<file path="config.mk">
export PLATFORM = asap7
export DESIGN_NAME = train_scheduler_flat
export DESIGN_NICKNAME = d
export VERILOG_FILES = /design/src/rtl/train_scheduler_if.sv /design/src/rtl/train_scheduler.sv /design/src/flat_wrapper.sv
export SDC_FILE = /design/constraint.sdc
export NUM_CORES = 1
export LEC_CHECK = 0
export BUFFER_PORTS_ARGS = -buffer_cell BUFx4_ASAP7_75t_R
export CORE_ASPECT_RATIO = 0.7
export CORE_MARGIN = 1
export CORE_UTILIZATION = 55
export CORNER = WC
export DETAILED_ROUTE_END_ITERATION = 8
export GPL_ROUTABILITY_DRIVEN = 0
export PLACE_DENSITY = 0.81
export SLEW_MARGIN = 20
export SYNTH_ARGS = -nofsm -noshare
export SYNTH_HDL_FRONTEND = slang
export SYNTH_SLANG_ARGS = --single-unit
</file>
<file path="constraint.sdc">
# times in ps, capacitances in fF
create_clock -name clk_i -period 1350 [get_ports clk_i]
set_clock_uncertainty 15 [all_clocks]
set_input_delay 67.5 -clock clk_i [delete_from_list [all_inputs] [get_ports clk_i]]
set_output_delay 67.5 -clock clk_i [all_outputs]
set_load 0.5 [all_outputs]
</file>
<file path="src/rtl/train_scheduler_if.sv">
// Datapath-facing bundle of the training sequencer: completion handshakes
// and result operands in, phase enables and clear strobes out.
interface train_scheduler_if #(
    parameter int NUM_BP  = 4,
    parameter int FINAL_W = 19
);
    logic                f_end_i;
    logic [NUM_BP-1:0]   b_end_i;
    logic                zero_end_check_i;
    logic [FINAL_W-1:0]  final_i;
    logic [FINAL_W-1:0]  target_i;
    logic [FINAL_W-1:0]  tol_i;
    logic                f0_pass_o;
    logic                f1_pass_o;
    logic                b_pass_o;
    logic                zero_loss_o;
    logic                zero_final_o;
    logic                zero_weight_update_o;

    // sequencer side
    modport master (
        input  f_end_i, b_end_i, zero_end_check_i, final_i, target_i, tol_i,
        output f0_pass_o, f1_pass_o, b_pass_o,
               zero_loss_o, zero_final_o, zero_weight_update_o
    );

    // datapath side
    modport slave (
        output f_end_i, b_end_i, zero_end_check_i, final_i, target_i, tol_i,
        input  f0_pass_o, f1_pass_o, b_pass_o,
               zero_loss_o, zero_final_o, zero_weight_update_o
    );
endinterface

</file>
<file path="src/rtl/train_scheduler.sv">
// Training sequencer: forward pass, convergence check, backward pass over
// NUM_BP units and accumulator clear, repeated per epoch until convergence,
// epoch limit, abort or watchdog expiry.
module train_scheduler #(
    parameter int NUM_BP     = 4,
    parameter int FINAL_W    = 19,
    parameter int EPOCH_W    = 8,
    parameter int MAX_EPOCHS = 16,
    parameter int TIMEOUT    = 255
) (
    input  logic               clk_i,
    input  logic               rst_i,
    input  logic               en_i,
    input  logic               init_i,
    input  logic               abort_i,
    train_scheduler_if.master  dp,
    output logic               busy_o,
    output logic               done_o,
    output logic               converged_o,
    output logic               timeout_o,
    output logic [EPOCH_W-1:0] epoch_o
);

    typedef enum logic [2:0] {
        S_IDLE, S_FWD_INIT, S_FWD, S_CHECK, S_BWD, S_CLEAR, S_DONE, S_ERR
    } state_t;

    localparam logic [EPOCH_W-1:0] EP_LAST = EPOCH_W'(MAX_EPOCHS - 1);
    localparam logic [15:0]        WD_LAST = 16'(TIMEOUT - 1);
    localparam logic [NUM_BP-1:0]  BP_ALL  = '1;

    state_t              state_q, state_d;
    logic [EPOCH_W-1:0]  epoch_q, epoch_d;
    logic [15:0]         wd_q, wd_d;
    logic [NUM_BP-1:0]   mask_q, mask_d;
    logic                init_q, init_d;
    logic                armed_q, armed_d;
    logic                conv_q, conv_d;

    logic                start;
    logic                wd_exp;
    logic                wait_st;
    logic                in_tol;
    logic [FINAL_W-1:0]  diff;

    // Edge detect on init_i. armed_q requires init_i to have been seen low
    // since reset, so an init held high across reset cannot start a run.
    always_comb begin
        init_d  = en_i ? init_i : init_q;
        armed_d = armed_q | (en_i & ~init_i);
        start   = init_i & ~init_q & armed_q;
    end

    // Absolute error and per-state watchdog expiry.
    always_comb begin
        diff    = (dp.final_i >= dp.target_i) ? (dp.final_i - dp.target_i)
                                              : (dp.target_i - dp.final_i);
        in_tol  = (diff <= dp.tol_i);
        wait_st = (state_q == S_FWD_INIT) || (state_q == S_FWD) ||
                  (state_q == S_BWD) || (state_q == S_CLEAR);
        wd_exp  = (wd_q == WD_LAST);
    end

    // State register plus epoch, watchdog, mask and status flops.
    always_ff @(posedge clk_i or negedge rst_i) begin
        if (!rst_i) begin
            state_q <= S_IDLE;
            epoch_q <= '0;
            wd_q    <= '0;
            mask_q  <= '0;
            init_q  <= 1'b0;
            armed_q <= 1'b0;
            conv_q  <= 1'b0;
        end else begin
            state_q <= state_d;
            epoch_q <= epoch_d;
            wd_q    <= wd_d;
            mask_q  <= mask_d;
            init_q  <= init_d;
            armed_q <= armed_d;
            conv_q  <= conv_d;
        end
    end

    // Next-state: abort beats freeze, completion beats watchdog.
    always_comb begin
        state_d = state_q;
        if (abort_i) begin
            state_d = S_IDLE;
        end else if (en_i) begin
            case (state_q)
                S_IDLE, S_DONE, S_ERR: if (start) state_d = S_FWD_INIT;
                S_FWD_INIT, S_FWD: begin
                    if (dp.f_end_i)   state_d = S_CHECK;
                    else if (wd_exp)  state_d = S_ERR;
                end
                S_CHECK: begin
                    if (in_tol)                  state_d = S_DONE;
                    else if (epoch_q == EP_LAST) state_d = S_DONE;
                    else                         state_d = S_BWD;
                end
                S_BWD: begin
                    if ((mask_q | dp.b_end_i) == BP_ALL) state_d = S_CLEAR;
                    else if (wd_exp)                     state_d = S_ERR;
                end
                S_CLEAR: begin
                    if (dp.zero_end_check_i) state_d = S_FWD;
                    else if (wd_exp)         state_d = S_ERR;
                end
                default: state_d = S_IDLE;
            endcase
        end
    end

    // Epoch, watchdog, backprop mask and converged flag updates.
    always_comb begin
        epoch_d = epoch_q;
        wd_d    = wd_q;
        mask_d  = mask_q;
        conv_d  = conv_q;
        if (abort_i) begin
            epoch_d = '0;
            wd_d    = '0;
            mask_d  = '0;
            conv_d  = 1'b0;
        end else if (en_i) begin
            wd_d = (wait_st && state_d == state_q) ? wd_q + 16'd1 : 16'd0;
            case (state_q)
                S_IDLE, S_DONE, S_ERR: begin
                    if (start) begin
                        epoch_d = '0;
                        mask_d  = '0;
                        conv_d  = 1'b0;
                    end
                end
                S_CHECK: if (state_d == S_DONE) conv_d = in_tol;
                S_BWD:   mask_d = mask_q | dp.b_end_i;
                S_CLEAR: begin
                    if (dp.zero_end_check_i) begin
                        mask_d  = '0;
                        epoch_d = (epoch_q == EP_LAST) ? epoch_q : epoch_q + 1'b1;
                    end
                end
                default: ;
            endcase
        end
    end

    // Outputs decoded from the state register; pass enables drop while frozen.
    always_comb begin
        dp.f0_pass_o            = en_i && (state_q == S_FWD_INIT);
        dp.f1_pass_o            = en_i && (state_q == S_FWD);
        dp.b_pass_o             = en_i && (state_q == S_BWD);
        dp.zero_loss_o          = (state_q == S_CLEAR);
        dp.zero_final_o         = (state_q == S_CLEAR);
        dp.zero_weight_update_o = (state_q == S_CLEAR);
        busy_o      = !((state_q == S_IDLE) || (state_q == S_DONE) || (state_q == S_ERR));
        done_o      = (state_q == S_DONE);
        timeout_o   = (state_q == S_ERR);
        converged_o = conv_q;
        epoch_o     = epoch_q;
    end

endmodule
</file>
<file path="src/flat_wrapper.sv">
// flat-port wrapper written by rule: the top's interface ports become plain ports
module train_scheduler_flat 
#(
    parameter int NUM_BP     = 4,
    parameter int FINAL_W    = 19,
    parameter int EPOCH_W    = 8,
    parameter int MAX_EPOCHS = 16,
    parameter int TIMEOUT    = 255
)
  (clk_i, rst_i, en_i, init_i, abort_i, busy_o, done_o, converged_o, timeout_o, epoch_o, dp_f_end_i, dp_b_end_i, dp_zero_end_check_i, dp_final_i, dp_target_i, dp_tol_i, dp_f0_pass_o, dp_f1_pass_o, dp_b_pass_o, dp_zero_loss_o, dp_zero_final_o, dp_zero_weight_update_o);
  train_scheduler_if #(.NUM_BP(NUM_BP), .FINAL_W(FINAL_W)) dp_i ();
  input  logic clk_i;
  input  logic rst_i;
  input  logic en_i;
  input  logic init_i;
  input  logic abort_i;
  output logic busy_o;
  output logic done_o;
  output logic converged_o;
  output logic timeout_o;
  output logic [EPOCH_W-1:0] epoch_o;
  input wire logic [$bits(dp_i.f_end_i)-1:0] dp_f_end_i;
  input wire logic [$bits(dp_i.b_end_i)-1:0] dp_b_end_i;
  input wire logic [$bits(dp_i.zero_end_check_i)-1:0] dp_zero_end_check_i;
  input wire logic [$bits(dp_i.final_i)-1:0] dp_final_i;
  input wire logic [$bits(dp_i.target_i)-1:0] dp_target_i;
  input wire logic [$bits(dp_i.tol_i)-1:0] dp_tol_i;
  output wire logic [$bits(dp_i.f0_pass_o)-1:0] dp_f0_pass_o;
  output wire logic [$bits(dp_i.f1_pass_o)-1:0] dp_f1_pass_o;
  output wire logic [$bits(dp_i.b_pass_o)-1:0] dp_b_pass_o;
  output wire logic [$bits(dp_i.zero_loss_o)-1:0] dp_zero_loss_o;
  output wire logic [$bits(dp_i.zero_final_o)-1:0] dp_zero_final_o;
  output wire logic [$bits(dp_i.zero_weight_update_o)-1:0] dp_zero_weight_update_o;
  assign dp_i.f_end_i = dp_f_end_i;
  assign dp_i.b_end_i = dp_b_end_i;
  assign dp_i.zero_end_check_i = dp_zero_end_check_i;
  assign dp_i.final_i = dp_final_i;
  assign dp_i.target_i = dp_target_i;
  assign dp_i.tol_i = dp_tol_i;
  assign dp_f0_pass_o = dp_i.f0_pass_o;
  assign dp_f1_pass_o = dp_i.f1_pass_o;
  assign dp_b_pass_o = dp_i.b_pass_o;
  assign dp_zero_loss_o = dp_i.zero_loss_o;
  assign dp_zero_final_o = dp_i.zero_final_o;
  assign dp_zero_weight_update_o = dp_i.zero_weight_update_o;
  train_scheduler #(.NUM_BP(NUM_BP), .FINAL_W(FINAL_W), .EPOCH_W(EPOCH_W), .MAX_EPOCHS(MAX_EPOCHS), .TIMEOUT(TIMEOUT)) u_core (.clk_i(clk_i), .rst_i(rst_i), .en_i(en_i), .init_i(init_i), .abort_i(abort_i), .dp(dp_i), .busy_o(busy_o), .done_o(done_o), .converged_o(converged_o), .timeout_o(timeout_o), .epoch_o(epoch_o));
endmodule
</file>
# Word-level counts from Yosys, hierarchy flattened
# Index checks and enable logic that the tools add are counted.
# W data, S select, Z words.
# totals
output_inout_bits,18
wordCells,86
ff_bits,34
input_bits,68
# op_classes
n_lt_le_gt_ge,2
bitwise,7
n_reduce_logical,20
n_mux,30
n_addsub,4
eq_ne,16
# ops
cell,n
$mux W16,3
$mux W8,5
$sub A19 B19 Y19,2
$mux W3,8
$ge A19 B19 Y1,1
$le A19 B19 Y1,1
$mux W19,1
$add A16 B1 Y16 const B,1
$eq A16 B8 Y1 const B,1
$mux W4,4
$pmux W8 S2,1
$eq A3 B3 Y1 const B,5
$pmux W3 S5,1
$pmux W4 S3,1
$add A8 B1 Y8 const B,1
$eq A8 B4 Y1 const B,1
$reduce_and A4 Y1,2
$eq A3 B2 Y1 const B,2
$ne A3 B2 Y1 const B,2
$ne A3 B3 Y1 const B,2
$reduce_bool A3 Y1,2
$logic_or A1 B1 Y1,5
$reduce_and A5 Y1,1
$eq A4 B4 Y1 const B,1
other kinds (16),25

# Longest topological paths before layout
# Gate-level depths: netlist (run 1).
# depth
word_depth,12
depth_mapped,20
depth_no_buf,16

# Worst setup path before layout (run 1)
# Ideal clock, no wire load.
# synth_timing
kind,input to register
from,input port dp_final_i[12]
to,register u_core.wd_q[11]
arrival_ps,943.2
n_path_buf,3
setup_slack_ps,355.5
stages,19
setup_time_ps,36.4
required_ps,1298.6
cell_sequence,BUFx3 XNOR2x2 AND4x1 AND4x2 NAND3x2 NAND2x2 AO21x2 BUFx6f OR4x1 AND5x2 AND4x2 AND5x2 AO211x2 AOI221x1 OR4x2 AND3x1 BUFx6f XNOR2x1 AND4x2
# synth_via
elab_chain_cells,12
word_cells_on_any_way,14
cone_classes,add/sub: 2; order compare: 2; eq/ne: 1; mux: 8; reduce/logical: 1
# synth_lines
item,line,rtl
from (decl),flat_wrapper.sv:25,input wire logic [$bits(dp_i.final_i)-1:0] dp_final_i;
$sub A19 B19 Y19 (tied with other cells),train_scheduler.sv:57,: (dp.target_i - dp.final_i);
$mux W19 *,train_scheduler.sv:56,diff = (dp.final_i >= dp.target_i) ? (dp.final_i - dp.target_i)
$le A19 B19 Y1 *,train_scheduler.sv:58,in_tol = (diff <= dp.tol_i);
$mux W3 *,train_scheduler.sv:98,if (in_tol) state_d = S_DONE;
$pmux W3 S5 *,train_scheduler.sv:91,case (state_q)
$mux W3 *,train_scheduler.sv:90,end else if (en_i) begin
$mux W3 *,train_scheduler.sv:88,if (abort_i) begin
net u_core.state_d[1],train_scheduler.sv:32,"state_t state_q, state_d;"
$eq A3 B3 Y1 *,train_scheduler.sv:127,wd_d = (wait_st && state_d == state_q) ? wd_q + 16'd1 : 16'd0;
$logic_and A1 B1 Y1 *,train_scheduler.sv:127,
$mux W16 *,train_scheduler.sv:127,
$mux W16 *,train_scheduler.sv:126,end else if (en_i) begin
$mux W16 *,train_scheduler.sv:121,if (abort_i) begin
to (signal assigned),train_scheduler.sv:77,wd_q <= wd_d;
to (decl),train_scheduler.sv:34,"logic [15:0] wd_q, wd_d;"
# The timed path passes the listed nets; every way through them passes the cells marked *. The select of a mux whose other input is x is not followed.
# A chain may end at the register's enable or synchronous reset.

# Final worst setup path (run 1)
# layout_timing
from,input port dp_final_i[4]
to,register u_core.wd_q[11]
# layout_via
elab_chain_cells,12
word_cells_on_any_way,14
cone_classes,add/sub: 2; order compare: 2; eq/ne: 1; mux: 8; reduce/logical: 1
# layout_lines
item,line
$sub A19 B19 Y19 (tied with other cells),train_scheduler.sv:57
$mux W19 *,train_scheduler.sv:56
$le A19 B19 Y1 *,train_scheduler.sv:58
$mux W3 *,train_scheduler.sv:98
$pmux W3 S5 *,train_scheduler.sv:91
$mux W3 *,train_scheduler.sv:90
$mux W3 *,train_scheduler.sv:88
$eq A3 B3 Y1 *,train_scheduler.sv:127
$logic_and A1 B1 Y1 *,train_scheduler.sv:127
$mux W16 *,train_scheduler.sv:127
$mux W16 *,train_scheduler.sv:126
$mux W16 *,train_scheduler.sv:121
# Every way passes the cells marked *; elsewhere a longest branch is shown, timed or not. The select of a mux whose other input is x is not followed.

==> results.md, run 1 <==
- FP Rows: 38
- Status: complete, no violations
- Area contributors post-synth: DFFASRHQNx1 15%, AND2x2 6.5%, AO21x1 6.5%
- DRT iter0 DRCs: 247
- Max Cap Viol: 0
- Fmax achieved: around 940 MHz
- First-pass GRT wire length: 3330 µm
- Mapped cell area: between 80 and 90 µm²
- Setup Buffers After CTS: 0
- WS Path Type: input port to register
- Via density: slightly above 8
- Worst min path class: input port to register
- Async SR Flop Fraction: 1.00
- Synthesized flop and latch total: 34
- Post-route ant nets: 0
- Final Util: 0.637
- Synthesis Warnings: 1
- Syn_area_per_cell: ~0.12 µm²
- Post-synth top flop: DFFASRHQNx1
- Yosys top cell area share: 0.147
- Area growth from synthesis to layout: 12.0%
- Worst vdd ir: approximately 0.74 mV
- Pre-antenna DRT Iters: 6
- WL/cell: roughly 2.2 µm
- Die area: 215 µm²
- Static Leak: roughly 1100 nW
- RR Endpoint: u_core.wd_q[10]
- Cell taking the most area after synthesis: DFFASRHQNx1
- Synth cell types: 50
- Remaining Overflow, GRT: 0
- Hold endpoint: u_core.armed_q
- Hold_ws: 11.6 ps
- DIE HEIGHT: 12.6 µm
- Worst EP required: 1385 ps
- Worst r2r path cells: 16
- CTS tree: done
- Initial core utilization: 0.569
- # diodes: 0
- Crit path capture type: register
- CTS Buf Count: 5
- Nets: between 900 and 1000
- Tot Pwr: 0.000113 W
- Worst-path fanout max: 34
- Pre-CTS WS: 215 ps
- Final hold vios: 0
- Clk sink count: 34
- Worst-Skew Late Latency: 80 ps
- Endpoints failing setup: 0
- Flop2flop setup slack: 476 ps
- Slew HR: 0.372
- Post-route setup TNS: 0 ps
- Core ar.: 154 µm²
- I/O pin cnt: between 80 and 90
- Fraction of the yosys area taken by sequential cells: 0.147
- Largest net degree at the start of global routing: 35
- Worst-Margin Slew: 201 ps
- Total wire length: around 2100 µm
- Final setup margin: around 280 ps
- Synth Instances: between 700 and 800
- Vias in the first global route: between 6000 and 7000
- DRC: 0
- Clock Tree Buf Depth: 2
- Critical Path Start Type: input port
- Root buf cell: BUFx4
- R2r startpoint: u_core.wd_q[5]
- Die W: around 17 µm
- Share of the clock period used by the worst path: 0.789
- Clock Pin Slew Worst Setup and Hold Paths: about 33 ps
- Gr usage total: 0.116
- RSZ-0062 raised after global routing: false
- Crit path time final: around 1100 ps
- Detailed placement HPWL: roughly 1700 µm
- Total number of vias: approximately 7700
- Crit path DAT: around 1100 ps
- H-tree depth: 2
- Slew Viols, Final: 0
- Count of port buffers added during placement: 85
- Hold_sp: init_i
- Fraction of layout cells with a size suffix above 1: 0.406
- Pwr dens: roughly 1100 nW/µm²
- Hold Path Depth: 3
-- routing by layer --
metal  track usage  wire length [µm]  up-vias
M7               0                 0        -
M6               0                 1        0
M5          0.0178                45        4
M4          0.0392               353       49
M3           0.194               884      645
M2           0.320               817     4055
M1               -                 -     2911
-- area by class of cell --
class,instances,area (µm²)
Timing Repair Buffer,88,8.89
Inverter,89,3.89
Tie cell,34,1.49
Tap cell,76,2.22
Clock buffer,8,0.962
Fill cell,833,55.8
Multi-Input combinational cell,607,67.8
Sequential cell,34,12.9
-- layout by cell type, fill, tap and decap left out, drive strengths merged, types with 4 or more instances in the layout --
cell type,Yosys,layout
AO31,5,5
AOI221,10,10
BUF,30,96
MAJ,24,24
AND4,22,22
INV,89,89
AOI211,8,8
AO21,66,66
XNOR2,29,29
AND2,67,67
OR4,22,22
AO221,21,21
NOR2,36,36
NAND2,53,53
AOI21,7,7
DFFASRHQN,34,34
TIEHI,1,34
AND3,39,39
OA21,29,29
AOI22,4,4
OR2,21,21
OAI21,23,23
OA211,33,33
XOR2,20,20
AO22,4,4
AO32,7,7
OR3,30,30
AND5,9,9
-- per-stage QoR --
| step | cell area, µm² | instances |
|---|---|---|
| after floorplan | 89.1 | 794 |
| after global placement | 97.1 | 926 |
| after detailed placement | 97.1 | 926 |
| after CTS | 98.2 | 936 |
| after global routing | 98.2 | 936 |
| final | 98.2 | 936 |
-- cells in the mapped netlist (3+ instances only) --
cell type	n
OA21x2	29
NOR2x1	36
AOI21x1	7
OAI21x1	23
AOI211x1	8
AO31x2	5
XOR2x2	19
XNOR2x1	3
AOI221x1	10
OA22x2	3
AND5x1	7
AO32x1	7
INVx1	89
BUFx6f	7
MAJx2	24
XNOR2x2	26
AND4x2	8
BUFx3	4
AND3x1	36
AO221x1	21
OA211x2	33
OA31x2	3
NAND2x1	52
AND4x1	14
AO22x1	4
AND2x2	65
OR3x1	30
OAI22x1	3
AO21x1	65
OR4x1	20
BUFx2	17
AOI22x1	4
DFFASRHQNx1	34
OR2x2	21
AND3x2	3
-- critical path, cell delays in order --
cell	delay [ps]
BUFx4	42
XNOR2x1	42
AND2x4	42
OA31x2	45
OR2x2	51
AO221x1	91
AO21x2	128
OR4x1	58
AND5x2	60
AND4x2	64
AND5x2	53
AO211x2	36
AOI221x1	30
OR4x2	90
AND3x1	51
XNOR2x1	66
AND4x2	74
-- flip-flops by register name, summed over array words and instances, names as in the netlist --
register,flops
u_core.armed_q,1
u_core.init_q,1
u_core.state_q,3
u_core.converged_o,1
u_core.mask_q,4
u_core.epoch_o,8
u_core.wd_q,16
-- where the power goes --
group / internal [W] / switching [W]
registers: 0.0000169 / 0.00000236
logic: 0.0000372 / 0.0000372
clock network: 0.0000101 / 0.00000779
-- timing repair --
| item | in CTS | in global routing |
|---|---|---|
| hold buffers | 2 | 0 |
| endpoints found under the hold margin | 35 | 0 |
| resized for setup | 0 | 0 |
-- how the worst max path moves through the flow --
| stage | start | to | slack (ps) | cells after the start |
|---|---|---|---|---|
| after detailed placement | dp_final_i[4] | u_core.wd_q[8] | 215 | 17 |
| after global placement | dp_final_i[4] | u_core.wd_q[8] | 232 | 17 |
| after CTS | dp_final_i[4] | u_core.wd_q[11] | 297 | 17 |
| final | dp_final_i[4] | u_core.wd_q[11] | 285 | 17 |
| after floorplan | dp_final_i[12] | u_core.wd_q[11] | 355 | 19 |
| after global routing | dp_final_i[4] | u_core.wd_q[11] | 262 | 17 |
-- kinds of logic after synthesis --
family | count (synthesis) | share of synthesized area
xor+xnor | 49 | 0.0903
simple gates | 303 | 0.325
fa+ha+maj | 24 | 0.0359
buf+inv | 119 | 0.0785
other cells | 1 | 0.000499
flops | 34 | 0.147
compound gates | 231 | 0.323
Power figures use the tool's default switching activity.
==> inputs of run 2 (changes only) <==
PLACE_DENSITY = 0.84   (was 0.81)
clock period = 860 ps   (was 1350 ps; I/O delays follow)
==> run 2 against run 1 <==
Effect of this change:
- clock power grew 31%
- sequential share of layout area shrank 2.0 points
- setup slack lost 280 ps
- sequential cell count is the same
- critical path depth grew 2
==> results.md, run 2 (synthesized netlist as in run 1, its figures left out) <==
- Gr usage total: 0.122 (+0.00617)
- Most common cell after layout, fill and taps aside: BUFx2
- Area growth from synthesis to layout: 31.7%
- Switching pwr: 0.0000812 W (+72%)
- Cell Area, Placed: 111 µm² (+14%)
- WS Path Type: input port to register
- Worst-Skew Late Latency: 81 ps (about the same)
- M4 WL: 408 µm (+16%)
- Critical Path Start Type: input port
- Final hold vios: 0 (unchanged)
- Die W: 17.1 µm (unchanged)
- Detailed placement HPWL: 1840 µm (+6.5%)
- Internal: 0.000114 W (+77%)
- Hold endpoint: u_core.init_q
- Post-route ant nets: 0 (unchanged)
- DRT iter0 DRCs: 182 (-26%)
- Clk sink count: 34 (unchanged)
- Clock share of power: 0.119 (-0.040)
- Root buf cell: BUFx4
- WL/cell: 2.00 µm (-11%)
- Crit path time final: around 860 ps
- Pre-CTS WS: -87.0 ps (-302 ps)
- Largest Register: u_core.wd_q
- Combinational share of power: 0.726 (+0.057)
- Initial core utilization: 0.569 (unchanged)
- Final setup margin: 4.86 ps (-280 ps)
- Clock Pin Slew Worst Setup and Hold Paths: 31 ps (about the same)
- First-pass GRT wire length: 3490 µm (+4.9%)
- Most frequent cells in the layout: 166 x BUFx2, 82 x INVx1, 65 x BUFx4
- Largest register FFs: 16 (unchanged)
- Fillcell total: 747 (-10%)
- Total number of vias: 8752 (+14%)
- Hold_ws: 8.44 ps (-3.20 ps)
- Endpoints failing setup: 0 (unchanged)
- Status: complete, no violations
- Worst-path fanout max: 8 (-76%)
- Share of the clock period used by the worst path: 0.994
- R2r startpoint: u_core.wd_q[7]
- Max Cap Viol: 0 (unchanged)
- Die area: 215 µm² (unchanged)
- Pre-antenna DRT Iters: 4 (-2)
- # diodes: 0 (unchanged)
- Worst-Margin Slew: 198 ps (-3.51 ps)
- Crit path capture type: register
- Flop pwr share: 0.155 (-0.016)
- Via density: 7.70 (-6.0%)
- Static Leak: 1360 nW (+26%)
- Post-route setup TNS: 0 ps (unchanged)
- Remaining Overflow, GRT: 0 (unchanged)
- Crit path DAT: 892 ps (-208 ps)
- Worst min path class: input port to register
- M3 routed WL: 997 µm (+13%)
- Fraction of layout cells with a size suffix above 1: 0.530 (+0.124)
- RR Endpoint: u_core.wd_q[15]
- Clock Tree Buf Depth: 2 (unchanged)
- DIE HEIGHT: 12.6 µm (unchanged)
- Layout Cell Area excl Fill: 115 µm² (+18%)
- Wl on M2: 823 µm (+0.73%)
- Largest net degree at the start of global routing: 35 (unchanged)
- CTS Buf Count: 5 (unchanged)
- Vias in the first global route: 7454 (+8.8%)
- Worst vdd ir: 1.03 mV (+40%)
- Slew HR: 0.383 (+0.0110)
- Hold Path Depth: 2 (-1)
- Pwr dens: 1700 nW/µm² (+48%)
- Switching share of power: 0.413 (-0.00711)
- CTS tree: done
- Nets: 1128 (+22%)
- Fmax achieved: ~1200 MHz
- Worst EP required: 897 ps (-488 ps)
- Worst r2r path cells: 16 (unchanged)
- Count of port buffers added during placement: 85 (unchanged)
- Flop2flop setup slack: 20 ps (-456 ps)
- H-tree depth: 2 (unchanged)
- Total wire length: 2280 µm (+8.4%)
- Slew Viols, Final: 0 (unchanged)
- I/O pin cnt: 86 (unchanged)
- Core ar.: 154 µm² (unchanged)
- FP Rows: 38 (unchanged)
- DRC: 0 (unchanged)
- Hold_sp: en_i
-- run 2: per-layer routing --
layer	track usage	part of all wire
M7	0	0
M6	0	0
M5	0.0199	0.020
M4	0.0383	0.18
M3	0.214	0.44
M2	0.328	0.36
-- run 2: critical path, cell delays in order --
cell and delay, ps:
BUFx4 29, XNOR2x2 55, AND4x1 27, OA211x2 58, AOI22x1 36, AND2x4 39, OA21x2 50, BUFx6f 39
OR4x1 27, AND5x1 60, AND4x2 61, AND5x2 52, AO211x2 37, AOI221x1 28, OR4x2 76, AND3x4 47
XNOR2x1 31, BUFx3 42, AND4x2 51
-- run 2: area by class of cell --
class	instances	area, µm²	share of cell area
Timing Repair Buffer	289	25.7	0.222
Inverter	89	4.04	0.0350
Sequential cell	34	12.9	0.112
Tap cell	76	2.22	0.0192
Clock inverter	1	0.0729	0.000632
Multi-Input combinational cell	607	68.4	0.593
Tie cell	34	1.49	0.0129
Clock buffer	7	0.656	0.00568
-- run 2: worst max-delay path by stage --
stage                          from              end  slack (ps)  depth (start not counted)
floorplan             dp_final_i[4]  u_core.wd_q[11]         -87                         20
global route        dp_target_i[10]   u_core.wd_q[8]          -6                         19
global placement    dp_target_i[16]   u_core.wd_q[1]         -80                         19
detailed placement  dp_target_i[16]  u_core.wd_q[10]         -87                         19
finish              dp_target_i[18]   u_core.wd_q[8]           5                         19
CTS                 dp_target_i[11]  u_core.wd_q[13]           2                         19
-- run 2: power groups by stage --
stage | sequential [W] | combinational, W | clock [W]
after floorplan | 0.0000299 | 0.0000970 | 0
after global placement | 0.0000310 | 0.000133 | 0
after detailed placement | 0.0000311 | 0.000134 | 0
after CTS | 0.0000304 | 0.000135 | 0.0000232
after global routing | 0.0000307 | 0.000148 | 0.0000247
final | 0.0000305 | 0.000143 | 0.0000234
-- run 2: what timing repair did --
item | 4_1_cts | 5_1_grt
hold endpoints to repair | 36 | 7
setup buffers | 0 | 17
hold buffers | 4 | 1
gates cloned | 0 | 2
setup endpoints to repair | 1 | 16
gates resized for setup | 1 | 64
pin swaps | 0 | 14
-- run 2: per-stage QoR --
stage | utilization | std cells | total power [W]
finish | 0.749 | 1137 | 0.000197
global route | 0.749 | 1137 | 0.000203
CTS | 0.727 | 1116 | 0.000189
detailed placement | 0.720 | 1104 | 0.000165
global placement | 0.720 | 1104 | 0.000164
floorplan | - | 794 | 0.000127
==> inputs of run 3 (changes only) <==
REMOVE_ABC_BUFFERS = 1   (was default)
==> run 3 against run 2 <==
Effect of this change:
- final cell count fell by 0.53%
- non-clock buffer count fell by 7
- core utilization fell by 0.76 points
- combinational power barely moved
- clock-buffer cell count rose by 1
- critical path depth rose by 1
- register-to-register slack got worse by 2 ps
- via count fell by 1.6%
- sequential power barely moved
- sequential share of layout area rose by 0.11 points
- final area fell by 1.0%
- largest cell class unchanged
==> results.md, run 3 (synthesized netlist as in run 1, its figures left out) <==
- Initial core utilization: 0.569 (unchanged)
- Largest Register: u_core.wd_q
- I/O pin cnt: 86 (unchanged)
- Root buf cell: BUFx4
- Clk sink count: 34 (unchanged)
- Total wire length: 2260 µm (-0.75%)
- Worst-Skew Late Latency: 82 ps (about the same)
- Crit path buffers/inverters: 4 (+1)
- Endpoints failing setup: 0 (unchanged)
- WL/cell: 2.00 µm (-0.22%)
- DRC: 0 (unchanged)
- Fraction of layout cells with a size suffix above 1: 0.529 (-0.000779)
- Pwr dens: 1750 nW/µm² (+2.8%)
- Hold Path Depth: 2 (unchanged)
- Detailed placement HPWL: 1880 µm (+2.4%)
- Slowest CP cell: OR4x2
- Worst EP required: 898 ps (about the same)
- Post-route ant nets: 0 (unchanged)
- Static Leak: 1330 nW (-2.1%)
- Final hold vios: 0 (unchanged)
- DRT iter0 DRCs: 177 (-2.7%)
- CTS tree: done
- Slew HR: 0.430 (+0.0477)
- Status: complete, no violations
- Vias in the first global route: 7428 (-0.35%)
- Worst min path class: input port to register
- H-tree depth: 2 (unchanged)
- Max layer used: M5
- Most frequent cells in the layout: 177 x BUFx2, 89 x BUFx4, 83 x INVx1
- Critical Path Start Type: input port
- CP top delay family: simple AND/OR/NAND/NOR gates
- Wl on M2: 865 µm (+5.1%)
- Core ar.: 154 µm² (unchanged)
- Worst r2r path cells: 16 (unchanged)
- Final Util: 0.742 (-0.00757)
- M4 WL: 382 µm (-6.4%)
- CTS Buf Count: 5 (unchanged)
- Crit path cell chain: BUFx4, XNOR2x2, AND4x1, AND4x2, NAND3x2, NAND2x2, AO21x2, BUFx6f, BUFx3, OA211x2, OR3x1, AND4x2, AND5x2, AO211x2, AOI221x1, OR4x2, AND3x2, XNOR2x1, BUFx6f, AND4x2
- Crit path depth: 20 (+1)
- Post-route setup TNS: 0 ps (unchanged)
- Final setup margin: 5.17 ps (+0.307 ps)
- # diodes: 0 (unchanged)
- Share of the clock period used by the worst path: 0.994 (about the same)
- Worst-Margin Slew: 182 ps (-15.3 ps)
- M3 routed WL: 966 µm (-3.1%)
- Clock Pin Slew Worst Setup and Hold Paths: 35 ps (+3 ps)
- Pre-CTS WS: -105 ps (-17.6 ps)
- Largest register FFs: 16 (unchanged)
- First-pass GRT wire length: 3540 µm (+1.5%)
- RSZ-0062 raised after global routing: true
- DIE HEIGHT: 12.6 µm (unchanged)
- Tot Pwr: 0.000200 W (+1.7%)
- Crit path capture type: register
- Hold_ws: 6.80 ps (-1.64 ps)
- Area growth from synthesis to layout: 30.3%
- Count of port buffers added during placement: 85 (unchanged)
- Fillcell total: 771 (+3.2%)
- Most common cell after layout, fill and taps aside: BUFx2
- Max Cap Viol: 0 (unchanged)
- Pre-antenna DRT Iters: 4 (unchanged)
- Max stage delay on crit path: 82 ps (+6 ps)
- Worst-path fanout max: 10 (+2)
- Fmax achieved: 1170 MHz (about the same)
- Nets: 1122 (-0.53%)
- WS Path Type: input port to register
- Most used cell, CP: AND4x2
- Worst vdd ir: 1.04 mV (+0.71%)
- Remaining Overflow, GRT: 0 (unchanged)
- Gr usage total: 0.124 (+0.00210)
- Die W: 17.1 µm (unchanged)
- Clock Tree Buf Depth: 2 (unchanged)
- Total number of vias: 8614 (-1.6%)
- FP Rows: 38 (unchanged)
- Crit path time final: 855 ps (-0.307 ps)
- Largest net degree at the start of global routing: 35 (unchanged)
- Via density: 7.62 (-1.1%)
- Crit path DAT: 893 ps (about the same)
- Die area: 215 µm² (unchanged)
- Slew Viols, Final: 0 (unchanged)
-- run 3: per-layer routing --
metal	vias to the layer above	track usage
M5	0	0.0201
M4	64	0.0346
M1	3302	-
M2	4490	0.340
M3	758	0.215
M6	0	0
M7	-	0
-- run 3: where the power goes --
part | switching [W] | internal (W)
sequential | 0.00000399 | 0.0000265
combinational | 0.0000642 | 0.0000753
clock | 0.0000127 | 0.0000159
-- run 3: area by class of cell --
class / count / area [µm²] / area share
Clock buffer: 8 / 0.962 / 0.00842
Inverter: 89 / 3.98 / 0.0348
Multi-Input combinational cell: 608 / 68.6 / 0.601
Sequential cell: 34 / 12.9 / 0.113
Tap cell: 76 / 2.22 / 0.0194
Tie cell: 34 / 1.49 / 0.0130
Timing Repair Buffer: 282 / 24.1 / 0.211
-- run 3: worst paths after layout --
kind / from / endpoint / slack, ps
worst max register to register: u_core.wd_q[7] / u_core.wd_q[14] / 18
min in group asynchronous: rst_i / u_core.mask_q[1] / 11
worst min register to register: u_core.armed_q / u_core.armed_q / 66
worst max-delay path: dp_target_i[10] / u_core.wd_q[3] / 5
worst min-delay path: en_i / u_core.state_q[0] / 7
max in group asynchronous: rst_i / u_core.wd_q[0] / 702
-- run 3: metrics by stage --
step,cell area [µm²],std cells
after detailed placement,111,1109
after floorplan,86.1,764
final,114,1131
after global placement,111,1109
after CTS,112,1122
after global routing,114,1131
-- run 3: repair_timing --
action,CTS,global route
pin swaps,2,15
setup buffers,1,5
hold buffers,4,1
resized for setup,3,29
endpoints found under the hold margin,36,3
cloned,0,1
setup endpoints to repair,11,15
